<file path="src/rtl/mem_req_ctrl_if.sv">
// mem_req_ctrl_if: command, response and memory-port signals of the request controller
interface mem_req_ctrl_if #(
    parameter int WIDTH = 2,
    parameter int PSIZE = 2
);
    logic             cmd_valid;
    logic             cmd_ready;
    logic             cmd_wr;
    logic [PSIZE-1:0] cmd_addr;
    logic [WIDTH-1:0] cmd_data;
    logic             rsp_valid;
    logic             rsp_ready;
    logic [WIDTH-1:0] rsp_data;
    logic             mem_wr;
    logic             mem_rd;
    logic [PSIZE-1:0] mem_wr_addr;
    logic [PSIZE-1:0] mem_rd_addr;
    logic [WIDTH-1:0] mem_wr_data;
    logic [WIDTH-1:0] mem_rd_data;
    logic [7:0]       wr_cnt;
    logic [7:0]       rd_cnt;

    modport master (
        output cmd_valid, cmd_wr, cmd_addr, cmd_data, rsp_ready, mem_rd_data,
        input  cmd_ready, rsp_valid, rsp_data, mem_wr, mem_rd,
               mem_wr_addr, mem_rd_addr, mem_wr_data, wr_cnt, rd_cnt
    );

    modport slave (
        input  cmd_valid, cmd_wr, cmd_addr, cmd_data, rsp_ready, mem_rd_data,
        output cmd_ready, rsp_valid, rsp_data, mem_wr, mem_rd,
               mem_wr_addr, mem_rd_addr, mem_wr_data, wr_cnt, rd_cnt
    );
endinterface

</file>
<file path="src/rtl/mem_req_ctrl.sv">
// mem_req_ctrl: one-at-a-time command controller in front of a registered, half-swapping memory
module mem_req_ctrl #(
    parameter int WIDTH = 2,
    parameter int PSIZE = 2,
    parameter int DEPTH = 2**PSIZE
) (
    input logic clk,
    input logic rst_n,
    mem_req_ctrl_if.slave bus
);
    typedef enum logic [1:0] {IDLE, ISSUE, CAPTURE, RESP} state_t;
    localparam logic [PSIZE:0] HALF = (PSIZE+1)'(DEPTH / 2);
    state_t state;
    logic [WIDTH-1:0] wr_word;
    // the memory stores upper-half words with their halves swapped, so pre-swap them to cancel it
    always_comb wr_word = ({1'b0, bus.cmd_addr} >= HALF) ? {bus.cmd_data[WIDTH/2-1:0], bus.cmd_data[WIDTH-1:WIDTH/2]} : bus.cmd_data;
    // controller FSM; every output is a register, strobes live only in ISSUE
    always_ff @(posedge clk or negedge rst_n) begin
        if (!rst_n) begin
            state           <= IDLE;
            bus.cmd_ready   <= 1'b0;
            bus.rsp_valid   <= 1'b0;
            bus.rsp_data    <= '0;
            bus.mem_wr      <= 1'b0;
            bus.mem_rd      <= 1'b0;
            bus.mem_wr_addr <= '0;
            bus.mem_rd_addr <= '0;
            bus.mem_wr_data <= '0;
            bus.wr_cnt      <= '0;
            bus.rd_cnt      <= '0;
        end else begin
            bus.mem_wr <= 1'b0;
            bus.mem_rd <= 1'b0;
            case (state)
                IDLE: begin
                    bus.cmd_ready <= 1'b1;
                    if (bus.cmd_valid && bus.cmd_ready) begin
                        state         <= ISSUE;
                        bus.cmd_ready <= 1'b0;
                        if (bus.cmd_wr) begin
                            bus.mem_wr      <= 1'b1;
                            bus.mem_wr_addr <= bus.cmd_addr;
                            bus.mem_wr_data <= wr_word;
                        end else begin
                            bus.mem_rd      <= 1'b1;
                            bus.mem_rd_addr <= bus.cmd_addr;
                        end
                    end
                end
                ISSUE: begin
                    if (bus.mem_wr) begin
                        state         <= IDLE;
                        bus.cmd_ready <= 1'b1;
                        bus.wr_cnt    <= bus.wr_cnt + 8'd1;
                    end else begin
                        state <= CAPTURE;
                    end
                end
                CAPTURE: begin
                    state         <= RESP;
                    bus.rsp_data  <= bus.mem_rd_data;
                    bus.rsp_valid <= 1'b1;
                end
                RESP: begin
                    if (bus.rsp_ready) begin
                        state         <= IDLE;
                        bus.rsp_valid <= 1'b0;
                        bus.cmd_ready <= 1'b1;
                        bus.rd_cnt    <= bus.rd_cnt + 8'd1;
                    end
                end
                default: state <= IDLE;
            endcase
        end
    end
endmodule

</file>
<file path="src/flat_wrapper.sv">
// flat-port wrapper written by rule: the top's interface ports become plain ports
module mem_req_ctrl_flat 
#(
    parameter int WIDTH = 2,
    parameter int PSIZE = 2,
    parameter int DEPTH = 2**PSIZE
)
  (clk, rst_n, bus_cmd_valid, bus_cmd_wr, bus_cmd_addr, bus_cmd_data, bus_rsp_ready, bus_mem_rd_data, bus_cmd_ready, bus_rsp_valid, bus_rsp_data, bus_mem_wr, bus_mem_rd, bus_mem_wr_addr, bus_mem_rd_addr, bus_mem_wr_data, bus_wr_cnt, bus_rd_cnt);
  mem_req_ctrl_if #(.WIDTH(WIDTH), .PSIZE(PSIZE)) bus_i ();
  input logic clk;
  input logic rst_n;
  input wire logic [$bits(bus_i.cmd_valid)-1:0] bus_cmd_valid;
  input wire logic [$bits(bus_i.cmd_wr)-1:0] bus_cmd_wr;
  input wire logic [$bits(bus_i.cmd_addr)-1:0] bus_cmd_addr;
  input wire logic [$bits(bus_i.cmd_data)-1:0] bus_cmd_data;
  input wire logic [$bits(bus_i.rsp_ready)-1:0] bus_rsp_ready;
  input wire logic [$bits(bus_i.mem_rd_data)-1:0] bus_mem_rd_data;
  output wire logic [$bits(bus_i.cmd_ready)-1:0] bus_cmd_ready;
  output wire logic [$bits(bus_i.rsp_valid)-1:0] bus_rsp_valid;
  output wire logic [$bits(bus_i.rsp_data)-1:0] bus_rsp_data;
  output wire logic [$bits(bus_i.mem_wr)-1:0] bus_mem_wr;
  output wire logic [$bits(bus_i.mem_rd)-1:0] bus_mem_rd;
  output wire logic [$bits(bus_i.mem_wr_addr)-1:0] bus_mem_wr_addr;
  output wire logic [$bits(bus_i.mem_rd_addr)-1:0] bus_mem_rd_addr;
  output wire logic [$bits(bus_i.mem_wr_data)-1:0] bus_mem_wr_data;
  output wire logic [$bits(bus_i.wr_cnt)-1:0] bus_wr_cnt;
  output wire logic [$bits(bus_i.rd_cnt)-1:0] bus_rd_cnt;
  assign bus_i.cmd_valid = bus_cmd_valid;
  assign bus_i.cmd_wr = bus_cmd_wr;
  assign bus_i.cmd_addr = bus_cmd_addr;
  assign bus_i.cmd_data = bus_cmd_data;
  assign bus_i.rsp_ready = bus_rsp_ready;
  assign bus_i.mem_rd_data = bus_mem_rd_data;
  assign bus_cmd_ready = bus_i.cmd_ready;
  assign bus_rsp_valid = bus_i.rsp_valid;
  assign bus_rsp_data = bus_i.rsp_data;
  assign bus_mem_wr = bus_i.mem_wr;
  assign bus_mem_rd = bus_i.mem_rd;
  assign bus_mem_wr_addr = bus_i.mem_wr_addr;
  assign bus_mem_rd_addr = bus_i.mem_rd_addr;
  assign bus_mem_wr_data = bus_i.mem_wr_data;
  assign bus_wr_cnt = bus_i.wr_cnt;
  assign bus_rd_cnt = bus_i.rd_cnt;
  mem_req_ctrl #(.WIDTH(WIDTH), .PSIZE(PSIZE), .DEPTH(DEPTH)) u_core (.clk(clk), .rst_n(rst_n), .bus(bus_i));
endmodule
</file>
<file path="config.mk">
export PLATFORM = ihp-sg13g2
export DESIGN_NAME = mem_req_ctrl_flat
export DESIGN_NICKNAME = d
export VERILOG_FILES = /design/src/rtl/mem_req_ctrl_if.sv /design/src/rtl/mem_req_ctrl.sv /design/src/flat_wrapper.sv
export SDC_FILE = /design/constraint.sdc
export NUM_CORES = 1
export LEC_CHECK = 0
export BUFFER_PORTS_ARGS = -buffer_cell sg13g2_buf_2
export CAP_MARGIN = 20
export CORE_MARGIN = 24
export CORE_UTILIZATION = 30
export CTS_BUF_LIST = sg13g2_buf_4 sg13g2_buf_8 sg13g2_buf_16
export CTS_CLUSTER_DIAMETER = 30
export DETAILED_ROUTE_END_ITERATION = 12
export PLACE_DENSITY_LB_ADDON = 0.3
export SYNTH_ARGS = -nofsm -noshare
export SYNTH_HDL_FRONTEND = slang
export SYNTH_SLANG_ARGS = --single-unit
</file>
<file path="constraint.sdc">
create_clock -name clk -period 1.7 [get_ports clk]
set_input_delay 0 -clock clk [delete_from_list [all_inputs] [get_ports clk]]
set_output_delay 0 -clock clk [all_outputs]
set_load 0.01 [all_outputs]
</file>
==> run metrics, run 1 <==
ANT cells 0; skew final 4.91 ps; fin crit share 61.2%; CP max stage delay 350 ps; RSZ-0062 raised after global routing no; area of the multi-input gates slightly below 800 um^2; critical path's slowest cell nand3b_1; Metal3 WL 1870 um; CTS Sinks 30; gr ovfl total 0; final hold vios 0; Reg2Reg Depth 3; pins over their fanout limit 0; commonest non-fill, non-tap cell in the layout buf_2; CP endpoint kind register; via count of the routed design roughly 860; DRT iter0 DRCs 24; Worst-path clk slew around 40 ps; first-pass GRT wire length slightly above 6000 um; flops & latches, synth 30; post-route insts no fill ~160; largest net degree at the start of global routing 9; CP Cell Sequence nand3b_1, nor4_2, xor2_1; synth unique cells 21; Worst-Skew Late Latency approximately 220 ps; CP Class register to register; n_taps 0; class of the worst hold path input pin to async pin; crit-path leading delay family simple AND/OR/NAND/NOR gates; status finished clean; cell count along the critical path 3; Critical Path Start Type register; Sequential Area around 0.0015 mm^2; slew at the pin closest to its max-slew limit ~370 ps; R2R Path Start u_core.state[0]$_DFFE_PN0P_; fillers around 460; Crit. Startpoint u_core.state[0]$_DFFE_PN0P_; Area Overhead vs Synth 23.5%; post-synth net total 114; crit path buf inv count 0; sequential area share after synthesis between 60% and 70%; IO Port Bufs 38; Metal4 WL 10 um; Final setup viols 0; minimum hold slack 10.7 ps; WL final roughly 4100 um; vias in the first global route approximately 930; Final Net Count around 170; fraction of layout cells with a size suffix above 1 a little under a third; CP required 1800 ps; Max rail drop VDD 6.67 mV; Top Metal Used Metal4; Syn Inst Count approximately 100; die area around 0.019 mm^2; Initial Util between 30% and 40%; Post-DP HPWL 3280 um; initial antenna violation count 0; CTS Buf Count 9; clock buffer depth 2; worst-path maximum fanout 8; final slew viol count 0; row count 22; PD cells between 700 and 800 mW/mm^2; Slew HR 85.3%; DIE WIDTH 136 um; synth warn 1; Top Ports 39; Avg Cell Area, Syn approximately 23 um^2; fmax between 0.9 and 1 GHz; Critical Path AT around 1100 ps; setup TNS 0 ps; core area 0.00730 mm^2; Cell Area, Synth ~0.0023 mm^2; DR vias/cell approximately 5.4; fin crit period about 1000 ps; DRC Markers 0; router iterations before antenna repair 4; CTS Root Cell buf_4; ANT nets after route 0; WL Metal2 about 2300 um; CTS H-tree depth 3; total track usage approximately 3.2%; CTS tree built; Die H about 140 um; most frequent cells in the layout buf_2 (38), dfrbpq_1 (30), xnor2_1 (11), inv_1 (10), mux2_1 (10); max_cap viols 0; Avg WL per Cell 26.3 um; Placer Congestion 0.500; Placed Instances 143; Leak approximately 300 nW
==> flip-flops by register name, indices dropped and copies added, names as in the netlist, 2 cells and up <==
signal	cells
u_core.bus.wr_cnt	8
u_core.bus.mem_wr_data	2
u_core.bus.mem_rd_addr	2
u_core.bus.rsp_data	2
u_core.bus.mem_wr_addr	2
u_core.state	2
u_core.bus.rd_cnt	8
==> cell usage after synthesis <==
cell | number | area share (%)
xnor2_1 | 11 | 6.8
a21oi_1 | 2 | 0.78
dfrbpq_1 | 30 | 63
and2_1 | 4 | 1.6
nand3_1 | 4 | 1.6
nor3_1 | 3 | 1.2
a21o_1 | 1 | 0.54
o21ai_1 | 1 | 0.39
mux2_1 | 10 | 7.8
nor4_2 | 3 | 2.8
inv_1 | 8 | 1.9
nand4_1 | 3 | 1.4
xor2_1 | 5 | 3.1
buf_2 | 1 | 0.39
nor2b_1 | 1 | 0.39
nand2_1 | 5 | 1.6
buf_4 | 2 | 1.2
nand3b_1 | 1 | 0.54
nand2b_1 | 1 | 0.39
and3_1 | 3 | 1.6
nor2_1 | 4 | 1.2
==> report_power, final <==
part / total [mW] / switching [mW] / internal [mW]
logic: 0.420 / 0.194 / 0.226
clock network: 0.360 / 0.164 / 0.196
registers: 1.33 / 0.0969 / 1.24
total: 2.11 / 0.455 / 1.66
==> worst reg2reg max path: stages (launching register included) <==
cell	delay, ps
dfrbpq_1	240
nand3b_1	350
nor4_2	200
xor2_1	130
==> through the flow <==
stage | worst slack, ps | utilization (%) | total power [mW] | cell area (um^2)
CTS | 649 | 39.5 | 2.14 | 2890
global route | 554 | 39.5 | 2.22 | 2890
detailed placement | 667 | 36.7 | 1.77 | 2680
finish | 659 | 39.5 | 2.11 | 2890
global placement | 716 | 36.7 | 1.76 | 2680
floorplan | 892 | - | 1.56 | 2340
==> logic make-up after synthesis <==
| group | synth area share [%] |
|---|---|
| AOI/OAI and AO/OA | 1.71 |
| xor gates and xnor gates | 9.94 |
| buffers and inverters | 3.49 |
| DFF | 62.9 |
| muxes | 7.76 |
| and+or+nand+nor | 14.2 |
==> metal layers <==
layer / global-route usage, % / vias up
Metal1: - / 478
Metal2: 8.21 / 378
Metal3: 5.13 / 2
Metal4: 0 / 0
Metal5: 0 / -
==> final cells by class <==
| class | count | share of cell area [%] |
|---|---|---|
| multi-input combinational | 62 | 27.2 |
| sequential | 30 | 50.9 |
| clock inverter | 2 | 0.377 |
| timing repair buffer | 47 | 15.5 |
| inverter | 8 | 1.51 |
| clock buffer | 9 | 4.53 |
==> timing repair <==
item	in CTS	in global routing
hold buffers	4	0
setup buffers	0	0
gates resized for setup	0	0
hold endpoints to repair	6	0
==> final timing paths <==
kind                                                    endpoint  slack [ps]
min in group clk                     u_core.state[0]$_DFFE_PN0P_          10
max reg2reg                     u_core.bus.wr_cnt[4]$_DFFE_PN0P_         660
min reg2reg                     u_core.bus.wr_cnt[7]$_DFFE_PN0P_         280
max                             u_core.bus.wr_cnt[4]$_DFFE_PN0P_         660
min                        u_core.bus.mem_wr_data[0]$_DFFE_PN0P_          10
max in group asynchronous       u_core.bus.rd_cnt[7]$_DFFE_PN0P_        1190
No activity file was read; power rests on OpenSTA's default activity.
==> inputs of run 2 (changes only) <==
- clock period: 1.7 -> 0.9 ns (I/O delays scaled with it)
==> run 2 against run 1 <==
First-iteration DRC count grew 75%. Sequential power grew 89%. Power grew 89%. Combinational power grew 92%. Sequential cell count is the same. Non-clock buffer count grew 3. Setup slack lost 620 ps. Sequential share of layout area shrank 0.54 points. Cell area grew 1.4%. Hold slack gained 12 ps. Utilization grew 0.57 points. Largest power group unchanged. Highest routed layer unchanged.
==> run metrics, run 2 (synthesis gave the netlist of run 1 again) <==
status finished clean; fin crit share 95.2%; router iterations before antenna repair 3; Final setup viols 0; CP Class register to register; Metal4 WL about 19 um; cell count along the critical path 4; slew at the pin closest to its max-slew limit 228 ps; WL final between 4000 and 5000 um; CP required 990 ps; FF-to-FF End u_core.bus.wr_cnt[4]$_DFFE_PN0P_; area of the multi-input gates 786 um^2; CTS Buf Count 9; ANT nets after route 0; PD cells approximately 1400 mW/mm^2; final slew viol count 0; Critical Path Start Type register; Critical Path AT between 900 and 1000 ps; die area 0.0186 mm^2; row count 22; CP endpoint kind register; gr ovfl total 0; ANT cells 0; Sequential Area ~0.0015 mm^2; CTS Sinks 30; core area approximately 0.0073 mm^2; Reg2Reg Depth 4; Post-DP HPWL between 3000 and 4000 um; DRT iter0 DRCs 42; Leak 291 nW; class of the worst hold path input pin to async pin; total track usage 3.42%; via count of the routed design 877; final hold vios 0; critical path's slowest cell dfrbpq_2; fillers between 400 and 500; R2R Path Start u_core.state[1]$_DFFE_PN0P_; largest net degree at the start of global routing 9; DRC Markers 0; worst-path maximum fanout 8; skew final ~3.8 ps; IO Port Bufs 38; CP max stage delay 200 ps; clock buffer depth 2; Die H 136 um; WL Metal2 between 2000 and 2500 um; Critical Path Sink u_core.bus.wr_cnt[4]$_DFFE_PN0P_; max_cap viols 0; DIE WIDTH 136 um; Area Overhead vs Synth 25.3%; DR vias/cell around 5.4; Metal3 WL around 1900 um; R2R setup slack approximately 43 ps; crit-path leading delay family simple AND/OR/NAND/NOR gates; RSZ-0062 raised after global routing no; Crit. Startpoint u_core.state[1]$_DFFE_PN0P_; largest registers u_core.bus.rd_cnt (8), u_core.bus.wr_cnt (8); crit path buf inv count 1; CTS tree built; Slew HR about 91%; fraction of layout cells with a size suffix above 1 34.2%; initial antenna violation count 0; commonest non-fill, non-tap cell in the layout buf_2; Avg WL per Cell about 27 um; pins over their fanout limit 0; first-pass GRT wire length around 6400 um; CTS Root Cell buf_4; Worst-path clk slew around 40 ps; Top Ports 39; CP Cell Sequence nand3b_1, buf_4, nor4_2, xor2_1; Placer Congestion between 0.5 and 0.6; fmax approximately 1.2 GHz; vias in the first global route ~970; Initial Util a little under a third; Max rail drop VDD slightly above 9 mV; Worst-Skew Late Latency around 220 ps; n_taps 0; minimum hold slack 22.5 ps; CTS H-tree depth 3; Final Net Count around 170; fin crit period 857 ps; setup TNS 0 ps; most frequent cells in the layout buf_2 (38), dfrbpq_1 (27), xnor2_1 (11), buf_4 (11)
==> run 2: changes by cell type in the layout (fill, tap and decap cells not counted), sizes merged <==
cell,before,now
buf,52,55
==> run 2: how the worst min path moves through the flow <==
stage / from / to / slack [ps] / cells after the start
finish: rst_n / u_core.bus.mem_rd_addr[1]$_DFFE_PN0P_ / 20 / 1
global placement: bus_mem_rd_data[1] / u_core.bus.rsp_data[1]$_DFFE_PN0P_ / 200 / 2
detailed placement: bus_mem_rd_data[0] / u_core.bus.rsp_data[0]$_DFFE_PN0P_ / 200 / 2
global route: rst_n / u_core.bus.mem_rd_addr[1]$_DFFE_PN0P_ / 10 / 1
CTS: bus_rsp_ready / u_core.state[0]$_DFFE_PN0P_ / 20 / 3
floorplan: rst_n / u_core.bus.cmd_ready$_DFFE_PN0P_ / 100 / 0
==> run 2: metrics by stage <==
stage	cell area [um^2]	setup slack [ps]	utilization, %	instances	total power [mW]
after floorplan	2340	91.7	-	103	2.94
after global routing	2930	4.16	40.1	161	4.22
after detailed placement	2700	7.09	36.9	145	3.35
final	2930	43.4	40.1	161	4.00
after CTS	2920	15.8	40.0	161	4.05
after global placement	2700	47.5	36.9	145	3.32
==> run 2: cell type report <==
type                    count  area share, %
flip-flops and latches     30           50.4
multi-input cells          62           26.8
repair buffers             50           16.5
clock buffers               9           4.46
inverters                   8           1.49
clock inverters             2          0.372
==> run 2: routing by layer <==
metal   GRT usage [%]  vias to the layer above  share of wire [%]
Metal1              -                      483                  -
Metal2           8.31                      390                 54
Metal3           5.66                        4                 45
Metal4              0                        0               0.44
Metal5              0                        -                  0
==> run 2: where the power goes <==
part | switching (mW) | internal [mW]
logic | 0.377 | 0.429
registers | 0.180 | 2.34
clock network | 0.302 | 0.371
==> run 2: what timing repair did <==
item	CTS	global route
hold endpoints to repair	6	0
pin swaps	1	0
hold buffers	4	0
setup endpoints to repair	2	11
gates resized for setup	1	3
setup buffers	1	0
cloned	0	0
==> run 2: worst reg2reg max path: cells and delay by family (launching register included) <==
family	cells	stage delay [ps]
AND/OR/NAND/NOR	2	260
flip-flops	1	200
buffers and inverters	1	120
XOR/XNOR	1	150
==> inputs of run 3 (changes only) <==
- ABC_AREA: default -> 1
- clock period: 0.9 -> 0.8 ns (I/O delays scaled with it)
==> run 3 against run 2 <==
The flow now finishes with violations (negative setup slack). Critical path depth up 3. Combinational power grew 76%. Register-to-register slack worse by 110 ps. Sequential cell count is the same. Routed wire length increased by 13%. Power rose by 27%. Hold slack improved by 30 ps. Synthesized cell count is 12% higher. Global-route usage grew 0.20 points. Die area shrank 1.8%. Critical path type unchanged. Largest cell class unchanged. Highest routed layer unchanged.
==> run metrics, run 3 <==
status finished with violations; failing checks negative setup slack; ANT nets after route 0; Metal4 WL approximately 100 um; DRC Markers 0; Synth area leaders dfrbpq_1 (65%), xnor2_1 (5.1%), a21oi_1 (4.0%); Final Net Count 220; synth unique cells 19; gr ovfl total 0; Avg WL per Cell around 23 um; Placer Congestion slightly above 0.5; post-synth net total 126; Slew HR between 90% and 100%; fmax 1.15 GHz; commonest non-fill, non-tap cell in the layout buf_2; CP endpoint kind register; simple-gate share of the synthesized area around 15%; Worst-path clk slew approximately 40 ps; CTS tree built; post-synthesis xor/xnor area fraction 7.02%; CTS Sinks 30; post-synthesis mux area share 2.39%; Top Ports 39; synth warn 1; ANT cells 0; n_taps 0; WL final roughly 4900 um; vias in the first global route roughly 1100; Cell Area, Synth about 0.0023 mm^2; DIE WIDTH approximately 140 um; fraction of layout cells with a size suffix above 1 a little over a third; Critical Path AT between 900 and 1000 ps; PD cells about 1600 mW/mm^2; flops & latches, synth 30; initial antenna violation count 0; most common cell in the synthesized netlist dfrbpq_1; final setup margin -68.5 ps; Critical Path Start Type register; post-route insts no fill approximately 210; router iterations before antenna repair 4; Initial Util about a third; die area 0.0182 mm^2; post-synth top area share 64.6%; final hold vios 0; cell taking the most area after synthesis dfrbpq_1; class of the worst hold path input pin to register; fillers 436; Max rail drop VDD around 12 mV; largest net degree at the start of global routing 9; total track usage between 3 and 4%; CP required approximately 900 ps; IO Port Bufs 38; Metal3 WL 1930 um; via count of the routed design approximately 1100; worst-path maximum fanout 3; Syn Inst Count roughly 120; RSZ-0062 raised after global routing yes; largest family of logic cells by synthesized area simple AND/OR/NAND/NOR gates; CP Class register to register; Placed Instances roughly 180; core area roughly 0.0072 mm^2; crit path buf inv count 3; largest registers u_core.bus.rd_cnt (8), u_core.bus.wr_cnt (8); pins over their fanout limit 0; Post-DP HPWL ~3600 um; CP Cell Sequence inv_4, nand3_1, buf_1, buf_2, nor2b_2, a21oi_2, nor2_2; clock buffer depth 2; Die H between 100 and 150 um; Leak approximately 270 nW; CTS H-tree depth 3; slew at the pin closest to its max-slew limit approximately 180 ps; Avg Cell Area, Syn 19.8 um^2; sequential area share after synthesis between 60 and 70%; Worst-Skew Late Latency approximately 220 ps; critical path's slowest cell dfrbpq_2; most frequent cells in the layout buf_2 (43), buf_1 (32), dfrbpq_1 (27), inv_1 (20), nand2_1 (11); CTS Buf Count 9; Top FF cell, synth dfrbpq_1; commonest cells in the synthesized netlist dfrbpq_1 (30), inv_1 (15), nand2_1 (12), a21oi_1 (10), xnor2_1 (8); minimum hold slack roughly 53 ps; crit-path leading delay family simple AND/OR/NAND/NOR gates; Area Overhead vs Synth 43.7%; CP max stage delay 190 ps; fin crit period between 800 and 900 ps; first-pass GRT wire length 7020 um; DRT iter0 DRCs 65; Final setup viols 18; max_cap viols 0; skew final roughly 5.1 ps; WL Metal2 between 2000 and 3000 um; final slew viol count 0; complex-gate fraction of the synthesized area 6.54%; DR vias/cell between 4 and 5; row count 22; fin crit share 109%; CTS Root Cell buf_4
==> run 3: cell types whose count changed after synthesis, sizes merged, moves of 4 or more <==
cell / delta
o21ai: +4
nor2: +4
mux2: -7
a21oi: +8
and2: -4
inv: +9
nand2: +7
==> run 3: logic make-up (layout without fill, tap and decap cells) <==
logic type	count (synthesis)	after routing
AO/OA/AOI/OAI	16	16
XOR/XNOR	11	11
buffers and inverters	17	114
flip-flops	30	30
multiplexers	3	3
AND/OR/NAND/NOR	38	38
==> run 3: repair_timing <==
action / in CTS / in global routing
resized for setup: 2 / 13
endpoints found under the hold margin: 5 / 1
setup endpoints to repair: 13 / 22
setup buffers: 4 / 8
pin swaps: 2 / 10
hold buffers: 4 / 1
==> run 3: worst reg2reg max path, delay by kind of cell (launching register included) <==
| kind | cells | stage delay [ps] |
|---|---|---|
| compound gates | 1 | 80 |
| buf+inv | 3 | 210 |
| flops | 1 | 190 |
| simple gates | 3 | 260 |
==> run 3: stage by stage <==
| stage | TNS, ps | instance area, um^2 | utilization, % | power (mW) | setup slack, ps |
|---|---|---|---|---|---|
| after detailed placement | -361 | 2880 | 39.8 | 4.17 | -63.9 |
| after CTS | -313 | 3140 | 43.4 | 5.03 | -70.4 |
| after global placement | -97.9 | 2880 | 39.8 | 4.12 | -36.0 |
| after floorplan | -275 | 2290 | - | 3.46 | -55.3 |
| after global routing | -1800 | 3270 | 45.2 | 5.40 | -126 |
| final | -582 | 3270 | 45.2 | 5.10 | -68.5 |
==> run 3: final timing paths <==
kind                                                          to  slack, ps  cells after the start                        startpoint
min                        u_core.bus.mem_rd_addr[0]$_DFFE_PN0P_         50                      4                        bus_cmd_wr
max reg2reg                     u_core.bus.wr_cnt[2]$_DFFE_PN0P_        -70                      7       u_core.state[1]$_DFFE_PN0P_
max                             u_core.bus.wr_cnt[2]$_DFFE_PN0P_        -70                      7       u_core.state[1]$_DFFE_PN0P_
min in group asynchronous            u_core.bus.mem_wr$_DFF_PN0_        380                      2                             rst_n
max in group asynchronous  u_core.bus.mem_rd_addr[0]$_DFFE_PN0P_        210                      3                             rst_n
min reg2reg                     u_core.bus.rd_cnt[7]$_DFFE_PN0P_        280                      1  u_core.bus.rd_cnt[7]$_DFFE_PN0P_
==> run 3: area by class of cell <==
class	instances	area [um^2]	area share [%]
clock buffer	9	131	4.00
clock inverter	5	27.2	0.833
inverter	17	103	3.16
multi-input combinational	68	757	23.2
sequential	30	1480	45.1
timing repair buffer	83	775	23.7
==> run 3: routing by layer <==
| layer | GRT usage [%] | up-vias | share of wire (%) |
|---|---|---|---|
| Metal5 | 0 | - | 0 |
| Metal4 | 0 | 0 | 2.1 |
| Metal3 | 5.34 | 12 | 40 |
| Metal2 | 9.63 | 453 | 58 |
| Metal1 | - | 586 | - |
==> run 3: where the power goes <==
| group | internal, mW | switching (mW) |
|---|---|---|
| Combinational | 0.720 | 0.697 |
| Clock | 0.430 | 0.380 |
| Sequential | 2.71 | 0.169 |
| Total | 3.86 | 1.25 |
